==> config.mk <==
export PLATFORM = asap7
export DESIGN_NAME = swc_packet_mem_write_pump
export DESIGN_NICKNAME = d
export VERILOG_FILES = /design/src/rtl/swc_pump_pkg.sv /design/src/rtl/swc_packet_mem_write_pump.sv
export SDC_FILE = /design/constraint.sdc
export NUM_CORES = 1
export LEC_CHECK = 0
export ABC_AREA = 1
export BUFFER_PORTS_ARGS = -buffer_cell BUFx4_ASAP7_75t_R
export CORE_ASPECT_RATIO = 0.6
export CORE_UTILIZATION = 40
export CORNER = TC
export CTS_CLUSTER_DIAMETER = 25
export DETAILED_ROUTE_END_ITERATION = 6
export PLACE_DENSITY = 0.6
export SYNTH_ARGS = -nofsm -noshare
export SYNTH_HDL_FRONTEND = slang
export SYNTH_SLANG_ARGS = --single-unit
export TNS_END_PERCENT = 20
==> constraint.sdc <==
# times in ps, capacitances in fF
create_clock -name clk_i -period 2940 [get_ports clk_i]
set_input_delay 147 -clock clk_i [delete_from_list [all_inputs] [get_ports clk_i]]
set_output_delay 147 -clock clk_i [all_outputs]
set_load 0.5 [all_outputs]
==> src/rtl/swc_pump_pkg.sv <==
// Defaults and FSM state encoding shared by the packet memory write and read pumps.
package swc_pump_pkg;

  localparam int DEF_PAGE_ADDR_BITS = 10;
  localparam int DEF_DATA_WIDTH     = 32;
  localparam int DEF_MULTIPLY       = 16;

  localparam logic [0:0] ST_FILL      = 1'b0;
  localparam logic [0:0] ST_WAIT_SYNC = 1'b1;

  // Word counter width; never collapses to zero bits for a one-word line.
  function automatic int cnt_width(input int n);
    return (n > 1) ? $clog2(n) : 1;
  endfunction

endpackage

==> src/rtl/swc_packet_mem_write_pump.sv <==
// Packs MULTIPLY input words into one wide memory line and writes it out in the
// next rotating sync slot; word 0 occupies the most significant lane.
module swc_packet_mem_write_pump
  import swc_pump_pkg::*;
#(
  parameter int PAGE_ADDR_BITS = DEF_PAGE_ADDR_BITS,
  parameter int DATA_WIDTH     = DEF_DATA_WIDTH,
  parameter int MULTIPLY       = DEF_MULTIPLY
) (
  input  logic                           clk_i,
  input  logic                           rst_i,
  input  logic [PAGE_ADDR_BITS-1:0]      pgaddr_i,
  input  logic                           pgreq_i,
  input  logic [DATA_WIDTH-1:0]          d_i,
  input  logic                           drdy_i,
  input  logic                           flush_i,
  output logic                           full_o,
  input  logic                           sync_i,
  output logic                           we_o,
  output logic [PAGE_ADDR_BITS-1:0]      addr_o,
  output logic [DATA_WIDTH*MULTIPLY-1:0] q_o,
  output logic                           pgend_o
);

  localparam int CNT_W  = cnt_width(MULTIPLY);
  localparam int LINE_W = DATA_WIDTH * MULTIPLY;
  localparam logic [CNT_W-1:0] CNT_LAST = CNT_W'(MULTIPLY - 1);

  logic [0:0]                state_reg, state_next;
  logic [CNT_W-1:0]          cnt_reg, cnt_next;
  logic [LINE_W-1:0]         line_reg, line_next;
  logic [PAGE_ADDR_BITS-1:0] page_reg;
  logic [PAGE_ADDR_BITS-1:0] addr_reg, addr_next;
  logic                      full_reg;
  logic                      pgend_reg;
  logic                      accept;
  logic                      close_line;
  logic                      commit;

  assign accept = (state_reg == ST_FILL) && drdy_i;
  // A flush only closes the line if it holds at least one word, counting one arriving now.
  assign close_line = (state_reg == ST_FILL) &&
                      ((accept && (cnt_reg == CNT_LAST)) ||
                       (flush_i && (accept || (cnt_reg != '0))));
  assign commit = (state_reg == ST_WAIT_SYNC) && sync_i;

  always_comb begin
    state_next = state_reg;
    cnt_next   = cnt_reg;
    line_next  = line_reg;
    addr_next  = addr_reg;
    if (commit) begin
      state_next = ST_FILL;
      cnt_next   = '0;
      line_next  = '0;
    end else begin
      if (accept) begin
        for (int k = 0; k < MULTIPLY; k++) begin
          if (cnt_reg == CNT_W'(k)) begin
            line_next[DATA_WIDTH*(MULTIPLY-k)-1 -: DATA_WIDTH] = d_i;
          end
        end
        cnt_next = (cnt_reg == CNT_LAST) ? '0 : cnt_reg + CNT_W'(1);
      end
      if (close_line) begin
        state_next = ST_WAIT_SYNC;
        cnt_next   = '0;
        addr_next  = page_reg;
      end
    end
  end

  always_ff @(posedge clk_i or posedge rst_i) begin
    if (rst_i) begin
      state_reg <= ST_FILL;
      cnt_reg   <= '0;
      line_reg  <= '0;
      page_reg  <= '0;
      addr_reg  <= '0;
      full_reg  <= 1'b0;
      pgend_reg <= 1'b0;
    end else begin
      state_reg <= state_next;
      cnt_reg   <= cnt_next;
      line_reg  <= line_next;
      addr_reg  <= addr_next;
      full_reg  <= (state_next == ST_WAIT_SYNC);
      pgend_reg <= commit;
      if (pgreq_i) begin
        page_reg <= pgaddr_i;
      end
    end
  end

  assign full_o  = full_reg;
  assign we_o    = commit;
  assign addr_o  = addr_reg;
  assign q_o     = line_reg;
  assign pgend_o = pgend_reg;

endmodule

==> results of run 1 <==
==> final timing paths <==
path | end | cells after the start | slack, ps | startpoint
max reg2reg | q_o[429] | 7 | 2286 | full_o
max | q_o[429] | 7 | 2286 | full_o
min in group asynchronous | q_o[260] | 2 | 66 | rst_i
min reg2reg | q_o[397] | 1 | 56 | q_o[397]
max in group asynchronous | addr_o[3] | 5 | 2549 | rst_i
min | q_o[397] | 1 | 56 | q_o[397]
==> report_power, final <==
part	switching (uW)	total, uW	internal [uW]
registers	31.3	234	202
logic	143	250	107
clock network	82.3	157	74.6
==> Yosys cell counts (24+ instances only) <==
library cell | n | area share
AO21x1 | 161 | 0.037
AO21x2 | 24 | 0.0064
BUFx2 | 41 | 0.0078
BUFx3 | 66 | 0.015
BUFx4f | 28 | 0.0085
BUFx6f | 47 | 0.018
DFFASRHQNx1 | 538 | 0.53
INVx1 | 586 | 0.066
NAND3x1 | 256 | 0.11
NOR2x1 | 201 | 0.046
NOR2x2 | 30 | 0.011
OAI21x1 | 354 | 0.11
OR3x1 | 96 | 0.022
==> cell families after synthesis <==
kind of cell              synth area share
AOI/OAI and AO/OA                    0.154
xor gates and xnor gates           0.00125
buffers and inverters                0.125
DFF                                  0.529
other                             0.000113
and+or+nand+nor                      0.190
==> cell type report <==
class | instances | area [um^2]
fillers | 5081 | 482
flip-flops and latches | 538 | 204
multi-input cells | 1153 | 133
repair buffers | 602 | 62.0
inverters | 609 | 27.1
tie cells | 538 | 23.5
clock buffers | 35 | 9.87
well taps | 221 | 6.44
clock inverters | 16 | 2.17
==> per-layer routing <==
metal,share of wire,routed length (um)
M2,0.38,4080
M3,0.47,5040
M4,0.095,1010
M5,0.045,482
M6,0,0
M7,0,0
==> metrics by stage <==
stage                     hold slack, ps  std cells  power, uW  utilization  instance area, um^2
after floorplan                     54.8       3036        412            -                  409
after global placement              56.2       3660        488        0.480                  456
after detailed placement            56.5       3660        489        0.480                  456
after CTS                           55.9       3711        644        0.492                  468
after global routing                56.4       3712        663        0.493                  468
final                               55.7       3712        640        0.493                  468
==> worst max-delay path, delay by kind of cell (launching register included) <==
kind | cells | cell delay [ps]
AO/OA/AOI/OAI | 1 | 13
buffers and inverters | 3 | 246
flip-flops | 1 | 141
AND/OR/NAND/NOR | 3 | 100
==> flow_summary.toml, run 1 <==
[outcome]
status = "finished, violations left"
failed_checks = "max-slew violations"

[synth]
synthesis.area_per_instance_um2 = 0.154
synth_seq_cells = 538
synth_ff_type = "DFFASRHQNx1"
async_flop_share = 1.00
syn_area_um2 = 385
syn_inst = 2499
yosysWarnings = 1
synth_cell_types = 29
ys_seq_area_frac = 0.529

[grt]
grtUsagem4 = 0.0329
grt_util_all_layers = 0.114
grt_overflow = 0
top_usage_layer = "M2"
grt_pass1_wl_mm = 15.2
grt_util_m2 = 0.276
grt_pass1_vias = 22944
grt_max_degree = 137
grt.m3_usage = 0.225

[setup_path]
arrival_ps = 730
path_cells = "AND2x4, AND3x1, BUFx3, BUFx6f, BUFx3, NAND3x1, OAI21x1"
worst_path_most_repeated_cell = "BUFx3"
slowest_stage = "DFFASRHQNx1"
crit_type = "reg2reg"
critPathMaxFanout = 74
end_kind = "flip-flop"
worstPathRequired_ps = 3015
max_stage_delay_ps = 141
start_kind = "flip-flop"

[timing]
tightest_slew_ps = 337
fin_skew_ps = 10.8
setup_viol_count_final = 0
timing.final.crit_share = 0.223
setup_tns_ps = 0
fin_ws_ps = 2286
slew_headroom = -0.0520
fmax_mhz = 1530
post-route-min-period_ps = 654
rsz0062_at_grt = "no"
hold_viol_final = 0
drv_slew = 24

[cts]
cts_root_buf = "BUFx8"
cts_setup_buffers = 0
clk_latency_ps = 104
cts_tree = "done"
htreeDepth = 1
postCtsHoldBufs = 0
clock-sinks = 538
cts_buffer_depth = 3
clk_pin_slew_ps = 23
cts-resized-gates = 0
numCtsBuffers = 28

[power]
p_leak_uw = 0.368
power_density_nw_per_um2 = 1370
peakVddDrop_mv = 0.547

[placed_design]
gp_congestion = 0.564
dp_hpwl_mm = 7.46
place_ws_ps = 2334
numPortBuffers = 572

[routing]
drtIter0Drc = 495
first_pass_iters = 4
wl_per_cell_um = 2.86
ant_nets = 0
viasPerCell = 7.15
vias = 26536
post-route-drc-count = 0
wl_mm = 10.6

[die]
io_pins = 573
rows = 88
fp.dieH_um = 26.0
die_w_um = 42.1
dieArea_um2 = 1100
core_area_um2 = 951
start_util = 0.405

[flow_run]
maxCapViolCount = 0

[cells_and_area]
mostFrequentLayoutCell = "INVx1"
largest_reg_flops = 512
layout.nets = 3518
area_delta_synth_final_pct = 21.5
mostFrequentLayoutCells = "INVx1 (585), BUFx4 (572), DFFASRHQNx1 (538), TIEHIx1 (538), OAI21x1 (354)"
layout-drive-gt1-share = 0.216
num_antenna_cells = 0

[worst_hold_path]
hold_class = "reg2reg"
Note: power is estimated with default switching activity, not from simulation.
==> run 2, diff against run 1 <==
==> constraint.sdc (replaced) <==
# times in ps, capacitances in fF
create_clock -name clk_i -period 610 [get_ports clk_i]
set_input_delay 30.5 -clock clk_i [delete_from_list [all_inputs] [get_ports clk_i]]
set_output_delay 30.5 -clock clk_i [all_outputs]
set_load 0.5 [all_outputs]
==> run 2 against run 1 <==
Against the previous run: the flow still finishes with violations (max-slew violations); final area rose by 1.2%; sequential power rose to 4.8 times the previous value; routed wire length rose by 0.56%; non-clock buffer count rose by 66; critical path type unchanged; largest cell class unchanged.
==> flow_summary.toml, run 2 (same netlist as run 1, synthesis figures left out) <==
[setup_path]
regToRegSetupSlack_ps = 155
max_stage_delay_ps = 79
r2r_end = "q_o[167]"
crit_type = "reg2reg"
start_kind = "flip-flop"
r2r.worst_path.cells = 6
path_cells = "BUFx3, AND2x4, AND3x1, BUFx6f, NAND3x1, OAI21x1"
cp_top_family = "simple AND/OR/NAND/NOR gates"
critPathMaxFanout = 77
crit_buf_inv = 2
end_kind = "flip-flop"
reg2reg_from = "full_o"
slowest_stage = "NAND3x1"
worstPathRequired_ps = 702
arrival_ps = 547

[grt]
grt_pass1_wl_mm = 15.3
grt_util_all_layers = 0.114
grt_overflow = 0
grt_max_degree = 102
grt_pass1_vias = 23358

[timing]
setup_tns_ps = 0
fin_ws_ps = 155
drv_slew = 13
slew_headroom = -0.0182
fmax_mhz = 2200
tightest_slew_ps = 326
setup_viol_count_final = 0
holdWs_ps = 6.01
fin_skew_ps = 12.0
post-route-min-period_ps = 455
rsz0062_at_grt = "no"
timing.final.crit_share = 0.745
hold_viol_final = 0

[cells_and_area]
area_delta_synth_final_pct = 22.9
mostFrequentLayoutCell = "INVx1"
final_cell_count_no_fill = 3779
layout-drive-gt1-share = 0.231
fin_area_um2 = 474
largest_reg_flops = 512
num_antenna_cells = 0
mostFrequentLayoutCells = "INVx1 (585), BUFx4 (572), DFFASRHQNx1 (538), TIEHIx1 (538), OAI21x1 (354)"
layout.nets = 3584

[die]
dieArea_um2 = 1100
core_area_um2 = 951
io_pins = 573
rows = 88
die_w_um = 42.1
start_util = 0.405
fp.dieH_um = 26.0

[worst_hold_path]
hold_class = "in2async"

[placed_design]
numPortBuffers = 572
gp_congestion = 0.555
dp_hpwl_mm = 7.49
placed_area_um2 = 457
place_ws_ps = 192
dp_cells = 3670

[routing]
viasPerCell = 7.08
post-route-drc-count = 0
drtIter0Drc = 509
ant_nets = 0
wl_per_cell_um = 2.82
vias = 26761
wl_mm = 10.7
first_pass_iters = 4

[outcome]
failed_checks = "max-slew violations"
status = "finished, violations left"

[cts]
clk_latency_ps = 103
clk_pin_slew_ps = 20
cts_buffer_depth = 3
postCtsHoldBufs = 57
cts_setup_buffers = 0
numCtsBuffers = 28
htreeDepth = 1
clock-sinks = 538
cts_root_buf = "BUFx8"
cts_tree = "done"

[power]
p_sw_uw = 1230
power_density_nw_per_um2 = 6570
p_int_uw = 1890
switching_share = 0.394
p_leak_uw = 0.374
peakVddDrop_mv = 2.71
clkPwrFrac = 0.247
power_frac_comb = 0.392
seq_power_share = 0.360

[flow_run]
maxCapViolCount = 0
## run 2: metrics by stage
stage	utilization	total power, uW
after CTS	0.498	3130
after floorplan	-	1980
after global routing	0.498	3220
final	0.498	3110
after detailed placement	0.481	2360
after global placement	0.481	2360
## run 2: routing by layer
| metal | vias up | wire length (um) | global-route usage |
|---|---|---|---|
| M7 | - | 0 | 0 |
| M6 | 0 | 21 | 0.00226 |
| M5 | 12 | 530 | 0.0292 |
| M4 | 490 | 1000 | 0.0325 |
| M3 | 1745 | 5020 | 0.224 |
| M2 | 15363 | 4090 | 0.276 |
| M1 | 9151 | - | - |
## run 2: worst reg2reg max path, delay by kind of cell, from the launching register on
kind	cells	stage delay, ps
AO/OA/AOI/OAI	1	22
buffers and inverters	2	110
flip-flops	1	74
AND/OR/NAND/NOR	3	238
## run 2: cell type report
type                            instances  area [um^2]
Clock inverter                         11         1.55
Clock buffer                           41         10.9
Sequential cell                       538          204
Inverter                              609         27.2
Tie cell                              538         23.5
Fill cell                            4941          477
Timing Repair Buffer                  668         67.0
Tap cell                              221         6.44
Multi-Input combinational cell       1153          133
## run 2: power by group through the flow
stage | clock [uW] | combinational (uW) | sequential (uW)
after floorplan | 0 | 861 | 1120
after global placement | 0 | 1220 | 1140
after detailed placement | 0 | 1220 | 1140
after CTS | 775 | 1230 | 1120
after global routing | 803 | 1290 | 1130
final | 771 | 1220 | 1120
## run 2: worst max-delay path by stage
stage / from / endpoint / slack, ps / cells past startpoint
2_1_floorplan: rst_i / addr_o[0] / 87 / 1
3_3_place_gp: cnt_reg[2] / q_o[356] / 193 / 6
3_5_place_dp: cnt_reg[2] / q_o[356] / 192 / 6
4_1_cts: cnt_reg[2] / q_o[383] / 182 / 7
5_1_grt: cnt_reg[2] / q_o[358] / 146 / 7
6_report: full_o / q_o[167] / 155 / 6
==> run 3, diff against run 2 <==
==> constraint.sdc (replaced) <==
# times in ps, capacitances in fF
create_clock -name clk_i -period 440 [get_ports clk_i]
set_input_delay 22 -clock clk_i [delete_from_list [all_inputs] [get_ports clk_i]]
set_output_delay 22 -clock clk_i [all_outputs]
set_load 0.5 [all_outputs]
==> run 3 against run 2 <==
Against the previous run: the flow now finishes without violations; die area unchanged; critical path type unchanged; register-to-register slack lost 130 ps; highest routed layer unchanged; critical endpoint is now q_o[166]; via count up 0.30%; sequential share of layout area fell by 0.38 points; non-clock buffer count increased by 47.
==> flow_summary.toml, run 3 (same netlist as run 1, synthesis figures left out) <==
[grt]
grt_overflow = 0
grt_pass1_vias = 23658
grt_max_degree = 97
grt_pass1_wl_mm = 15.5
grt_util_all_layers = 0.116

[cells_and_area]
mostFrequentLayoutCell = "INVx1"
layout.nets = 3631
layout-drive-gt1-share = 0.241
largest_reg_flops = 512
mostFrequentLayoutCells = "INVx1 (585), BUFx4 (572), DFFASRHQNx1 (538), TIEHIx1 (538), OAI21x1 (354)"
area_delta_synth_final_pct = 24.0
fill_cells = 5101
num_antenna_cells = 0
fin_area_um2 = 478

[setup_path]
start_kind = "flip-flop"
end_kind = "flip-flop"
max_stage_delay_ps = 87
crit_type = "reg2reg"
path_cells = "AND2x4, AND3x1, BUFx24, NAND3x1, OAI21x1"
cp_top_family = "simple AND/OR/NAND/NOR gates"
worstPathRequired_ps = 527
crit_buf_inv = 1
arrival_ps = 505
critPathMaxFanout = 82
slowest_stage = "DFFASRHQNx1"

[timing]
timing.final.crit_share = 0.951
post-route-min-period_ps = 418
fmax_mhz = 2390
drv_slew = 0
setup_viol_count_final = 0
slew_headroom = 0.0478
fin_skew_ps = 12.8
tightest_slew_ps = 305
setup_tns_ps = 0
hold_viol_final = 0
rsz0062_at_grt = "no"

[routing]
post-route-drc-count = 0
ant_nets = 0
vias = 26842
wl_per_cell_um = 2.82
first_pass_iters = 6
wl_mm = 10.8
viasPerCell = 7.02
drtIter0Drc = 599

[power]
p_leak_uw = 0.381
switching_share = 0.392
power_density_nw_per_um2 = 9070
p_int_uw = 2640
p_sw_uw = 1700
power_frac_comb = 0.398
peakVddDrop_mv = 3.33
seq_power_share = 0.360
clkPwrFrac = 0.242

[die]
core_area_um2 = 951
rows = 88
io_pins = 573
start_util = 0.405
dieArea_um2 = 1100
fp.dieH_um = 26.0
die_w_um = 42.1

[cts]
numCtsBuffers = 28
cts_setup_buffers = 0
cts_tree = "done"
cts_root_buf = "BUFx8"
htreeDepth = 1
clk_pin_slew_ps = 18
clock-sinks = 538
cts_buffer_depth = 3
postCtsHoldBufs = 69
clk_latency_ps = 104

[placed_design]
numPortBuffers = 572
gp_congestion = 0.566
dp_hpwl_mm = 7.74
placed_area_um2 = 461

[outcome]
status = "finished clean"

[flow_run]
maxCapViolCount = 0

[worst_hold_path]
hold_class = "in2reg"
## run 3: cell types whose count changed in the layout (fill, tap and decap cells not counted)
cell          delta
BUFx2           +15
BUFx24           +1
BUFx3           +33
BUFx6f           -1
BUFx8            +2
CKINVDCx14       -1
CKINVDCx5p33     +1
CKINVDCx6p67     -1
CKINVDCx8        +1
INVx11           -1
INVx13           +1
INVx4            -1
INVx5            -1
INVx6            -1
## run 3: routing by layer
layer	up-vias	global-route usage	routed length (um)
M1	9245	-	-
M2	15407	0.281	4150
M3	1695	0.226	5080
M4	481	0.0356	1030
M5	14	0.0284	516
M6	0	0.00226	22
M7	-	0	0
## run 3: path summary, 6_finish.rpt
path                          start       end  slack (ps)  cells past startpoint
setup / recovery             full_o  q_o[166]          22                      5
hold / removal               d_i[9]  q_o[105]           8                      4
setup reg to reg             full_o  q_o[166]          22                      5
hold reg to reg            q_o[178]  q_o[178]          56                      1
max in group asynchronous     rst_i  q_o[331]         262                      7
min in group asynchronous     rst_i  q_o[268]          27                      6
## run 3: final cells by class
class	count	area [um^2]	area share
Sequential cell	538	204	0.427
Tap cell	221	6.44	0.0135
Timing Repair Buffer	715	71.4	0.149
Clock buffer	44	11.1	0.0231
Inverter	609	27.2	0.0569
Tie cell	538	23.5	0.0492
Multi-Input combinational cell	1153	133	0.279
Clock inverter	8	1.12	0.00235
## run 3: worst register-to-register path: cells and delay by family, from the launching register on
| family | cells | stage delay (ps) |
|---|---|---|
| buf+inv | 1 | 51 |
| flops | 1 | 87 |
| simple gates | 3 | 242 |
| compound gates | 1 | 20 |
## run 3: power groups by stage
| stage | clock network, uW | logic (uW) | registers (uW) |
|---|---|---|---|
| floorplan | 0 | 1190 | 1550 |
| global placement | 0 | 1720 | 1590 |
| detailed placement | 0 | 1730 | 1580 |
| CTS | 1060 | 1740 | 1560 |
| global route | 1100 | 1820 | 1570 |
| finish | 1050 | 1730 | 1560 |
## run 3: per-stage QoR
| step | total power [uW] | hold slack, ps | utilization | cells | setup slack [ps] |
|---|---|---|---|---|---|
| final | 4340 | 7.85 | 0.503 | 3826 | 21.6 |
| after global routing | 4500 | 1.36 | 0.503 | 3826 | 19.1 |
| after CTS | 4360 | 0.0747 | 0.503 | 3826 | 47.0 |
| after detailed placement | 3310 | 53.5 | 0.485 | 3705 | 56.2 |
| after global placement | 3310 | 53.3 | 0.485 | 3705 | 61.5 |
| after floorplan | 2740 | 29.1 | - | 3036 | 52.0 |
